===== src/rtl/irq_pkg.sv =====
// Shared types for the external interrupt controller and the core's exception logic.
package irq_pkg;

    typedef enum logic [1:0] {
        IDLE    = 2'd0,
        REQ     = 2'd1,
        SERVICE = 2'd2
    } irq_state_t;

    // Exception-cause codes written into ESTATUS by the core controller.
    localparam logic [3:0] ESTATUS_EXTIRQ = 4'b0001;
    localparam logic [3:0] ESTATUS_BADOP  = 4'b0010;

endpackage


===== src/rtl/irq_prio_enc.sv =====
// Lowest-index-wins priority encoder; purely combinational.
module irq_prio_enc #(
    parameter int N_SRC = 8,
    parameter int ID_W  = $clog2(N_SRC)
) (
    input  logic [N_SRC-1:0] req_i,
    output logic [ID_W-1:0]  id_o,
    output logic             vld_o
);

    always_comb begin
        id_o  = '0;
        vld_o = |req_i;
        // Scan downwards so the lowest set index is the last write.
        for (int i = N_SRC - 1; i >= 0; i--) begin
            if (req_i[i]) begin
                id_o = i[ID_W-1:0];
            end
        end
    end

endmodule


===== src/rtl/irq_controller.sv =====
// External interrupt source for the LEGv8 core: pending latch, fixed-priority pick,
// and a REQ/SERVICE handshake with the core controller (no nesting).
module irq_controller
    import irq_pkg::*;
#(
    parameter int               N_SRC     = 8,
    parameter int               ID_W      = $clog2(N_SRC),
    parameter logic [N_SRC-1:0] EDGE_MASK = {N_SRC{1'b1}}
) (
    input  logic             clk,
    input  logic             reset,
    input  logic [N_SRC-1:0] irq_src,
    input  logic [N_SRC-1:0] irq_mask,
    output logic             ExtIRQ,
    input  logic             ExtIAck,
    input  logic             ERet,
    output logic [ID_W-1:0]  irq_id,
    output logic [N_SRC-1:0] irq_pending,
    output logic             in_service
);

    irq_state_t       state_q, state_d;
    logic [N_SRC-1:0] pending_q, pending_d;
    logic [N_SRC-1:0] prev_src_q;
    logic [ID_W-1:0]  irq_id_q, irq_id_d;

    logic [ID_W-1:0]  win_id;
    logic             win_vld;
    logic             ack_fire;

    irq_prio_enc #(
        .N_SRC (N_SRC),
        .ID_W  (ID_W)
    ) u_prio_enc (
        .req_i (pending_q & irq_mask),
        .id_o  (win_id),
        .vld_o (win_vld)
    );

    assign ack_fire = (state_q == REQ) && ExtIAck;

    // A new edge on the source being acknowledged wins over the clear.
    always_comb begin
        pending_d = '0;
        for (int i = 0; i < N_SRC; i++) begin
            if (EDGE_MASK[i]) begin
                pending_d[i] = (irq_src[i] & ~prev_src_q[i]) |
                               (pending_q[i] & ~(ack_fire && (irq_id_q == i[ID_W-1:0])));
            end else begin
                pending_d[i] = irq_src[i];
            end
        end
    end

    always_comb begin
        state_d  = state_q;
        irq_id_d = irq_id_q;
        case (state_q)
            IDLE: begin
                if (win_vld) begin
                    irq_id_d = win_id;
                    state_d  = REQ;
                end
            end
            REQ: begin
                if (ExtIAck) begin
                    state_d = SERVICE;
                end
            end
            SERVICE: begin
                if (ERet) begin
                    state_d = IDLE;
                end
            end
            default: state_d = IDLE;
        endcase
    end

    always_ff @(posedge clk) begin
        if (!reset) begin
            state_q    <= IDLE;
            pending_q  <= '0;
            prev_src_q <= '0;
            irq_id_q   <= '0;
        end else begin
            state_q    <= state_d;
            pending_q  <= pending_d;
            prev_src_q <= irq_src;
            irq_id_q   <= irq_id_d;
        end
    end

    assign ExtIRQ      = (state_q == REQ);
    assign in_service  = (state_q == SERVICE);
    assign irq_id      = irq_id_q;
    assign irq_pending = pending_q;

endmodule

===== config.mk =====
export PLATFORM = ihp-sg13g2
export DESIGN_NAME = irq_controller
export DESIGN_NICKNAME = d
export VERILOG_FILES = /design/src/rtl/irq_pkg.sv /design/src/rtl/irq_prio_enc.sv /design/src/rtl/irq_controller.sv
export SDC_FILE = /design/constraint.sdc
export NUM_CORES = 1
export LEC_CHECK = 0
export BUFFER_PORTS_ARGS = -buffer_cell sg13g2_buf_2
export CAP_MARGIN = 20
export CORE_MARGIN = 17
export CORE_UTILIZATION = 30
export CTS_BUF_LIST = sg13g2_buf_4
export CTS_CLUSTER_SIZE = 8
export DETAILED_ROUTE_END_ITERATION = 12
export HOLD_SLACK_MARGIN = 0.1
export MAX_ROUTING_LAYER = Metal4
export PLACE_DENSITY_LB_ADDON = 0.25
export SLEW_MARGIN = 30
export SYNTH_ARGS = -nofsm -noshare
export SYNTH_HDL_FRONTEND = slang
export SYNTH_SLANG_ARGS = --single-unit

===== constraint.sdc =====
create_clock -name clk -period 2.3 [get_ports clk]
set_input_delay 0.46 -clock clk [delete_from_list [all_inputs] [get_ports clk]]
set_output_delay 0.46 -clock clk [all_outputs]
set_load 0.05 [all_outputs]

==> metrics.md, run 1 <==
| Metric | Value |
|---|---|
| Post-layout util | between 40% and 50% |
| Mux contribution to synthesized area | 0% |
| LEAKAGE | 205 nW |
| Leading area contributor after synthesis | dfrbpq_1 |
| Ys flop type | dfrbpq_1 |
| Final std cells w/o fill | about 160 |
| DRT iter0 DRCs | 97 |
| Period utilisation layout | 51.9% |
| RSZ-0062 raised after global routing | no |
| Total GRT Usage | 6.21% |
| Clk slew on worst S/H paths | about 0.040 ns |
| Post-CTS Hold Buffers | 0 |
| Initial antenna violation count | 0 |
| Cell total after placement | 154 |
| CP required | 1.84 ns |
| Final wirelength | 3650 um |
| Tightest Pin Transition | 0.217 ns |
| Count of final max-slew check failures | 0 |
| Fmax | 0.838 GHz |
| Largest family of logic cells by synthesized area | simple AND/OR/NAND/NOR gates |
| Simple-Gate Fraction of Synth Area | around a fifth |
| Min Hold Slack | 0.319 ns |
| Final HPWL DP | 3030 um |
| Worst setup path class | reg -> out |
| Max-fanout violation count | 0 |
| Htree depth | 2 |
| # IOs | 33 |
| Syn Area/Cell | 17.3 um^2 |
| #FFs+latches synth | 21 |
| # fillers | 364 |
| Nets@finish | 181 |
| Worst-skew pair later-pin latency | roughly 0.19 ns |
| Synthesized cell area | 1760 um^2 |
| Setup TNS | 0 ns |
| Synth area leaders | dfrbpq_1, a21oi_1, o21ai_1 |
| Die ar. | 12200 um^2 |
| Number of global-route vias before repair | just under 900 |
| Warnings from Yosys | 1 |
| Clock skew | around 0.0035 ns |
| Std cell rows | 19 |
| I/O Buffers | 32 |
| Clock Root Buffer | buf_4 |
| Global route overflow | 0 |
| Cell with the most instances after synthesis | dfrbpq_1 |
| Worst-path maximum fanout | 5 |
| IR drop worst, VDD | ~3.1 mV |
| Area grow syn2layout | 29.8% |
| Sequential element share of the synthesized area | around 58% |
| Top-area cell type share of the netlist area | approximately 58% |
| Final hold violations | 0 |
| Max-cap violations | 0 |
| CTS tree | done |
| Arrival @ worst endpoint | 0.73 ns |
| Yosys cell types | 20 |
| Mapped Cells | 102 |
| Core area | 5480 um^2 |
| Clk buf depth | 2 |
| Post-CTS Setup Bufs | 0 |
| DRC viols | 0 |
| Count of final setup violators | 0 |
| Compound-Gate Fraction of Synth Area | between 10% and 20% |
| Worst Setup Start Kind | register |
| Vias | 818 |
| Fraction of layout cells with a size suffix above 1 | about a quarter |
| Power per cell area | 365 nW/um^2 |
| Die height | around 110 um |
| Number of clock sinks | 21 |
| DR WL/cell | roughly 23 um |
| Pin count of the biggest net entering global routing | 9 |
| Element type at the critical path end | output pin |
| DR pass1 iterations | 4 |
| Xor-xnor portion of the synthesized cell area | 0% |
| Antenna viol nets, final | 0 |
| N_taps | 0 |
| Initial core utilization | about a third |
| Max-Slew Margin vs Limit | ~90% |
| # diodes | 0 |
| First-pass GRT wire length | 5740 um |
| Total CTS buffers | 5 |
| Commonest cells post-synth | dfrbpq_1, a21oi_1, o21ai_1 |
| Final Critical Period | about 1.2 ns |
| PostCTS Resize Cnt | 0 |
| DR vias/cell | 5.05 |
| Horiz. Die Dim | 111 um |
| Outcome | complete, no violations |
| Design Power | 0.000835 W |
| Worst Hold Class | reg -> reg |
| Routability cong. | 0.578 |
[layout by cell type (no fill, tap or decap)]
master	netlist	routed
buf_2	0	32
nor3_1	1	1
a21o_1	1	1
nand4_1	2	2
buf_1	2	2
tiehi	1	21
a221oi_1	1	1
a21oi_1	15	15
dfrbpq_1	21	21
nand2_1	6	6
nor2b_1	1	1
buf_4	0	5
nand2b_1	11	11
o21ai_1	12	12
nor2_1	3	3
inv_1	3	6
nand3b_1	1	1
or2_1	3	3
a22oi_1	6	6
nand3_1	2	2
and2_1	9	9
nor2b_2	1	1
[registers in the layout, summed over array words and instances, names as in the netlist]
name / cells
irq_id: 3
state_q: 2
prev_src_q: 8
irq_pending: 8
[cell families (layout without fill, tap and decap cells)]
family                 after synthesis  count (layout)
AND/OR/NAND/NOR                     40              40
AO/OA/AOI/OAI                       35              35
flip-flops                          21              21
buffers and inverters                5              45
other                                1              21
[where the power goes]
part           internal, W  switching, W  total (W)
logic            0.0000454     0.0000805   0.000126
clock network    0.0000840     0.0000842   0.000168
registers         0.000525     0.0000158   0.000540
[worst max-delay path, stage by stage, from the launching register on]
cell and delay [ns]:
dfrbpq_1 0.23, nor2b_1 0.14, buf_2 0.17
[layer usage]
metal | routed length, um | global-route usage [%] | vias to the layer above
Metal2 | 2050 | 12.0 | 333
Metal1 | - | - | 471
Metal5 | 0 | - | -
Metal3 | 1560 | 6.48 | 14
Metal4 | 46 | 0 | 0
[metrics by stage]
step	area (um^2)	worst slack, ns
floorplan	1910	1.24
global placement	2200	1.06
detailed placement	2200	1.05
CTS	2290	1.09
global route	2290	1.05
finish	2290	1.11
[final timing paths]
| check | endpoint | depth (start not counted) | from | slack [ns] |
|---|---|---|---|---|
| min reg2reg | irq_pending[6]$_SDFF_PN0_ | 2 | prev_src_q[6]$_SDFF_PN0_ | 0.32 |
| max reg2reg | irq_id[0]$_SDFFE_PN0P_ | 4 | irq_pending[2]$_SDFF_PN0_ | 1.36 |
| min | irq_pending[6]$_SDFF_PN0_ | 2 | prev_src_q[6]$_SDFF_PN0_ | 0.32 |
| max | in_service | 2 | state_q[1]$_SDFFE_PN0P_ | 1.11 |
[final cells by class]
class / count / area (um^2) / share of cell area (%)
clock inverter: 3 / 16.3 / 0.714
timing repair buffer: 34 / 305 / 13.3
sequential: 21 / 1030 / 45.0
clock buffer: 5 / 72.6 / 3.17
tie: 21 / 152 / 6.67
multi-input combinational: 75 / 695 / 30.4
inverter: 3 / 16.3 / 0.714
Note: power is estimated with default switching activity, not from simulation.
==> run 2, diff against run 1 <==
- ABC_AREA: default -> 1
- clock period: 2.3 -> 1.02 ns (I/O delays scaled with it)
==> metrics.md, run 2 <==
| Metric | Value |
|---|---|
| Critical-path cell list | nor2b_1, buf_2 |
| Final Critical Period | around 0.91 ns |
| I/O Buffers | 32 (unchanged) |
| P_int | 0.00150 W (+130%) |
| Die height | 112 um (+1.5%) |
| Post-route cell area | 2340 um^2 (+2.5%) |
| CP Buf/Inv Count | 1 (unchanged) |
| Worst R2R Setup Slack | 0.13 ns (-1.23 ns) |
| RSZ-0062 raised after global routing | no |
| Initial antenna violation count | 0 (unchanged) |
| Total CTS buffers | 5 (unchanged) |
| Initial core utilization | 31.2% (-0.91 points) |
| Worst setup path class | reg -> out |
| N_taps | 0 (unchanged) |
| Synthesized cell area | 1840 um^2 (+4.2%) |
| Leading cell types in the layout, fill and taps excluded | buf_2, nand2_1, dfrbpq_1, tiehi, nand3_1 |
| Worst-path maximum fanout | 3 (-2) |
| Htree depth | 2 (unchanged) |
| R2R depth | 8 (+4) |
| CP peak stage delay | 0.21 ns (-0.02 ns) |
| Hold depth | 3 (+1) |
| Max-cap violations | 0 (unchanged) |
| Count of final max-slew check failures | 0 (unchanged) |
| Clk network pwr share | 19.4% (-0.8 points) |
| Clk slew on worst S/H paths | 0.05 ns (about the same) |
| Arrival @ worst endpoint | 0.70 ns (-0.03 ns) |
| Warnings from Yosys | 1 (unchanged) |
| Yosys cell types | 19 (-5.0%) |
| CP required | 0.82 ns (-1.02 ns) |
| Worst Hold Class | in -> reg |
| Min-delay src | irq_src[4] |
| Syn Area/Cell | 16.1 um^2 (-6.7%) |
| Max-fanout violation count | 0 (unchanged) |
| Leading area contributor after synthesis | dfrbpq_1 |
| Fraction of layout cells with a size suffix above 1 | 32.2% (+8.7 points) |
| DR vias/cell | 4.71 (-6.8%) |
| Final hold violations | 0 (unchanged) |
| Count of final setup violators | 0 (unchanged) |
| Final HPWL DP | 2930 um (-3.2%) |
| Worst Hold Endpoint | prev_src_q[4]$_SDFF_PN0_ |
| Max-Slew Margin vs Limit | 94.1% (+2.8 points) |
| Placed Area | 2260 um^2 (+2.6%) |
| Antenna viol nets, final | 0 (unchanged) |
| Nets@finish | 193 (+6.6%) |
| Outcome | complete, no violations |
| CTS tree | done |
| Top-area cell type share of the netlist area | 56.0% (-2.4 points) |
| Fmax | 1.10 GHz |
| Sequential Power Share | 62.9% (-1.8 points) |
| Commonest cells post-synth | nand2_1, dfrbpq_1, nand3_1 |
| Routability cong. | 0.591 (+2.3%) |
| Power per cell area | 841 nW/um^2 (+130%) |
| Sw frac | 23.8% (+2.2 points) |
| Worst Setup Start Kind | register |
| Std cell rows | 20 (+1) |
| IR drop worst, VDD | 7.07 mV (+130%) |
| Die ar. | 12600 um^2 (+2.9%) |
| Most common cell after layout, fill and taps aside | buf_2 |
| Vias | 819 (+0.12%) |
| FF-to-FF Start | irq_pending[7]$_SDFF_PN0_ |
| Worst-skew pair later-pin latency | 0.19 ns (about the same) |
| #FFs+latches synth | 21 (unchanged) |
| FF-to-FF End | irq_id[0]$_SDFFE_PN0P_ |
| Switching power | 0.000469 W (+160%) |
| Number of global-route vias before repair | 886 (+2.1%) |
| Slowest cell on crit path | dfrbpq_1 |
| Area grow syn2layout | 27.7% |
| DRT iter0 DRCs | 49 (-49%) |
| Horiz. Die Dim | 112 um (+1.5%) |
| Pin count of the biggest net entering global routing | 9 (unchanged) |
| CP Depth | 2 (unchanged) |
| # diodes | 0 (unchanged) |
| Post-CTS Setup Bufs | 0 (unchanged) |
| Core area | 5880 um^2 (+7.2%) |
| Element type at the critical path end | output pin |
| Ys flop type | dfrbpq_1 |
| Sequential element share of the synthesized area | 56.0% (-2.4 points) |
| LEAKAGE | 227 nW (+11%) |
| Final wirelength | 3600 um (-1.6%) |
| DR WL/cell | 20.7 um (-8.3%) |
| Clock Root Buffer | buf_4 |
| DR pass1 iterations | 4 (unchanged) |
| Clk buf depth | 2 (unchanged) |
| Total GRT Usage | 5.98% (-0.22 points) |
| Period utilisation layout | between 80% and 90% |
| Post-CTS Hold Buffers | 0 (unchanged) |
| Cell with the most instances after synthesis | nand2_1 |
| First-pass GRT wire length | 5540 um (-3.5%) |
| Synth area leaders | dfrbpq_1, nand2_1, nand3_1 |
| Global route overflow | 0 (unchanged) |
| Crit path max-delay family | flip-flops |
| # fillers | 397 (+9.1%) |
| Setup TNS | 0 ns (unchanged) |
| Combinational group share of total power | 17.7% (+2.6 points) |
| # IOs | 33 (unchanged) |
| Number of clock sinks | 21 (unchanged) |
| Clock skew | 0.00577 ns (+0.00229 ns) |
| PostCTS Resize Cnt | 0 (unchanged) |
| Tightest Pin Transition | 0.147 ns (-0.0698 ns) |
| Mapped Cells | 114 (+12%) |
| Min Hold Slack | 0.171 ns (-0.148 ns) |
| DRC viols | 0 (unchanged) |
[run 2: per-layer routing]
layer | vias up | part of all wire [%] | wire length, um | GRT usage [%]
Metal5 | - | 0 | 0 | -
Metal3 | 10 | 39 | 1390 | 6.30
Metal2 | 331 | 59 | 2130 | 11.6
Metal4 | 0 | 2.3 | 82 | 0
Metal1 | 478 | - | - | -
[run 2: cell families after synthesis]
kind of cell / after synthesis / synth area share (%)
buf+inv: 16 / 6.03
other cells: 1 / 0.395
simple gates: 63 / 30.8
flops: 21 / 56.0
compound gates: 13 / 6.72
[run 2: stage by stage]
step	instances	total power (W)	setup WS (ns)	utilization [%]
after floorplan	134	0.00149	0.0671	-
after global placement	166	0.00159	0.125	38.4
after CTS	174	0.00200	0.0994	39.9
final	174	0.00197	0.112	39.9
after global routing	174	0.00206	0.0209	39.9
after detailed placement	166	0.00160	0.0910	38.4
[run 2: layout make-up]
type,count,area [um^2],share of cell area (%)
clock buffers,5,72.6,3.10
tie cells,21,152,6.50
multi-input cells,76,689,29.4
inverters,14,78.0,3.33
clock inverters,3,16.3,0.697
repair buffers,34,307,13.1
flip-flops and latches,21,1030,43.9
[run 2: worst max-delay path by stage]
stage | startpoint | endpoint | slack (ns)
3_3_place_gp | irq_mask[7] | irq_id[0]$_SDFFE_PN0P_ | 0.13
3_5_place_dp | irq_mask[7] | irq_id[0]$_SDFFE_PN0P_ | 0.09
2_1_floorplan | irq_pending[7]$_SDFF_PN0_ | irq_id[1]$_SDFFE_PN0P_ | 0.07
5_1_grt | state_q[0]$_SDFFE_PN0P_ | irq_pending[2]$_SDFF_PN0_ | 0.02
6_report | state_q[1]$_SDFFE_PN0P_ | in_service | 0.11
4_1_cts | state_q[1]$_SDFFE_PN0P_ | in_service | 0.1
[run 2: power groups by stage]
| stage | logic, W | clock network (W) | registers [W] |
|---|---|---|---|
| 2_1_floorplan | 0.000167 | 0 | 0.00132 |
| 3_3_place_gp | 0.000342 | 0 | 0.00125 |
| 3_5_place_dp | 0.000350 | 0 | 0.00125 |
| 4_1_cts | 0.000352 | 0.000403 | 0.00124 |
| 5_1_grt | 0.000379 | 0.000429 | 0.00125 |
| 6_report | 0.000350 | 0.000382 | 0.00124 |
[run 2: worst reg2reg max path: cells and delay by family, from the launching register on]
family          cells  stage delay [ns]
flops               1             0.21
compound gates      1             0.07
simple gates        7             0.49
==> run 3, diff against run 2 <==
- MAX_ROUTING_LAYER: Metal4 -> default
==> metrics.md, run 3 (synthesis gave the netlist of run 2 again) <==
| Metric | Value |
|---|---|
| Total GRT Usage | 4.30% (-1.7 points) |
| Most common cell after layout, fill and taps aside | buf_2 |
| DRT iter0 DRCs | 42 (-14%) |
| Power per cell area | 843 nW/um^2 (+0.22%) |
| RSZ-0062 raised after global routing | no |
| Setup TNS | 0 ns (unchanged) |
| Clk slew on worst S/H paths | 0.05 ns (about the same) |
| Final wirelength | 3610 um (+0.36%) |
| Worst Setup Start Kind | register |
| I/O Buffers | 32 (unchanged) |
| First-pass GRT wire length | 5530 um (-0.13%) |
| # IOs | 33 (unchanged) |
| Worst R2R Setup Slack | 0.14 ns (about the same) |
| CP required | 0.82 ns (about the same) |
| N_taps | 0 (unchanged) |
| Htree depth | 2 (unchanged) |
| Metal2 Wirelength | 2130 um (+0.33%) |
| FF/Latch Area | 1030 um^2 (unchanged) |
| Max-fanout violation count | 0 (unchanged) |
| Max-cap violations | 0 (unchanged) |
| Fmax | 1.10 GHz (+0.28%) |
| # fillers | 397 (unchanged) |
| Worst Hold Class | in -> reg |
| DR pass1 iterations | 4 (unchanged) |
| Routability cong. | 0.475 (-20%) |
| Fraction of layout cells with a size suffix above 1 | 32.2% (unchanged) |
| Clock skew | 0.00662 ns (+0.000855 ns) |
| Clk buf depth | 2 (unchanged) |
| Slowest cell on crit path | dfrbpq_1 |
| IR drop worst, VDD | 7.14 mV (+0.90%) |
| Horiz. Die Dim | 112 um (unchanged) |
| # diodes | 0 (unchanged) |
| DR vias/cell | 4.72 (+0.24%) |
| Post-CTS Hold Buffers | 0 (unchanged) |
| Design Power | 0.00198 W (+0.22%) |
| Final hold violations | 0 (unchanged) |
| LEAKAGE | 227 nW (unchanged) |
| Initial antenna violation count | 0 (unchanged) |
| Number of global-route vias before repair | 881 (-0.56%) |
| Count of final setup violators | 0 (unchanged) |
| Multi-input gate area | 689 um^2 (unchanged) |
| Worst-skew pair later-pin latency | 0.20 ns (about the same) |
| Global route overflow | 0 (unchanged) |
| CTS tree | done |
| Worst-path maximum fanout | 3 (unchanged) |
| Tightest Pin Transition | 0.147 ns (+0.000284 ns) |
| Vias | 821 (+0.24%) |
| Std cell rows | 20 (unchanged) |
| Metal3 wire length | 1360 um (-2.1%) |
| Count of final max-slew check failures | 0 (unchanged) |
| Clock Root Buffer | buf_4 |
| Number of clock sinks | 21 (unchanged) |
| Core area | 5880 um^2 (unchanged) |
| Total CTS buffers | 5 (unchanged) |
| PostCTS Resize Cnt | 0 (unchanged) |
| WL Metal4 | 117 um (+43%) |
| Pin count of the biggest net entering global routing | 9 (unchanged) |
| Final HPWL DP | 2930 um (unchanged) |
| Arrival @ worst endpoint | 0.70 ns (about the same) |
| Post-CTS Setup Bufs | 0 (unchanged) |
| Period utilisation layout | 88.8% (-0.25 points) |
| Final Critical Period | 0.905 ns (-0.00253 ns) |
| Area grow syn2layout | 27.7% (unchanged) |
| Antenna viol nets, final | 0 (unchanged) |
| Initial core utilization | 31.2% (unchanged) |
| Max-Slew Margin vs Limit | 94.1% (about the same) |
| Die height | 112 um (unchanged) |
| Nets@finish | 193 (unchanged) |
| CP peak stage delay | 0.21 ns (about the same) |
| Outcome | complete, no violations |
| Worst setup path class | reg -> out |
| DRC viols | 0 (unchanged) |
| Leading cell types in the layout, fill and taps excluded | buf_2, nand2_1, dfrbpq_1, tiehi, nand3_1 |
| Element type at the critical path end | output pin |
| DR WL/cell | 20.7 um (+0.36%) |
| Die ar. | 12600 um^2 (unchanged) |
| Critical-path cell list | nor2b_1, buf_2 |
## run 3: critical path, delay by kind of cell (launching register included)
kind / cells / cell delay, ns
buf+inv: 1 / 0.17
flops: 1 / 0.21
simple gates: 1 / 0.13
## run 3: area by class of cell
class,count,share of cell area (%)
Timing Repair Buffer,34,13.1
Inverter,14,3.33
Clock buffer,5,3.10
Tie cell,21,6.50
Clock inverter,3,0.697
Multi-Input combinational cell,76,29.4
Sequential cell,21,43.9
## run 3: worst paths after layout
kind	endpoint	startpoint	depth (start not counted)
setup reg to reg	irq_id[0]$_SDFFE_PN0P_	irq_pending[7]$_SDFF_PN0_	8
setup / recovery	in_service	state_q[1]$_SDFFE_PN0P_	2
hold reg to reg	irq_pending[0]$_SDFF_PN0_	prev_src_q[0]$_SDFF_PN0_	1
hold / removal	prev_src_q[4]$_SDFF_PN0_	irq_src[4]	3
## run 3: metal layers
| layer | GRT usage [%] | part of all wire [%] |
|---|---|---|
| Metal5 | 0 | 0 |
| Metal3 | 5.92 | 38 |
| Metal4 | 0 | 3.2 |
| Metal2 | 12.1 | 59 |
## run 3: through the flow
step / instances / setup slack (ns) / util (%) / hold slack (ns) / instance area, um^2
floorplan: 134 / 0.0671 / - / 0.245 / 1980
global placement: 166 / 0.125 / 38.4 / 0.248 / 2260
detailed placement: 166 / 0.0910 / 38.4 / 0.250 / 2260
CTS: 174 / 0.0994 / 39.9 / 0.162 / 2340
global route: 174 / 0.0214 / 39.9 / 0.169 / 2340
finish: 174 / 0.115 / 39.9 / 0.168 / 2340
## run 3: where the power goes
part | internal [W] | switching, W | total, W
clock | 0.000190 | 0.000198 | 0.000388
combinational | 0.000114 | 0.000234 | 0.000348
sequential | 0.00120 | 0.0000418 | 0.00124
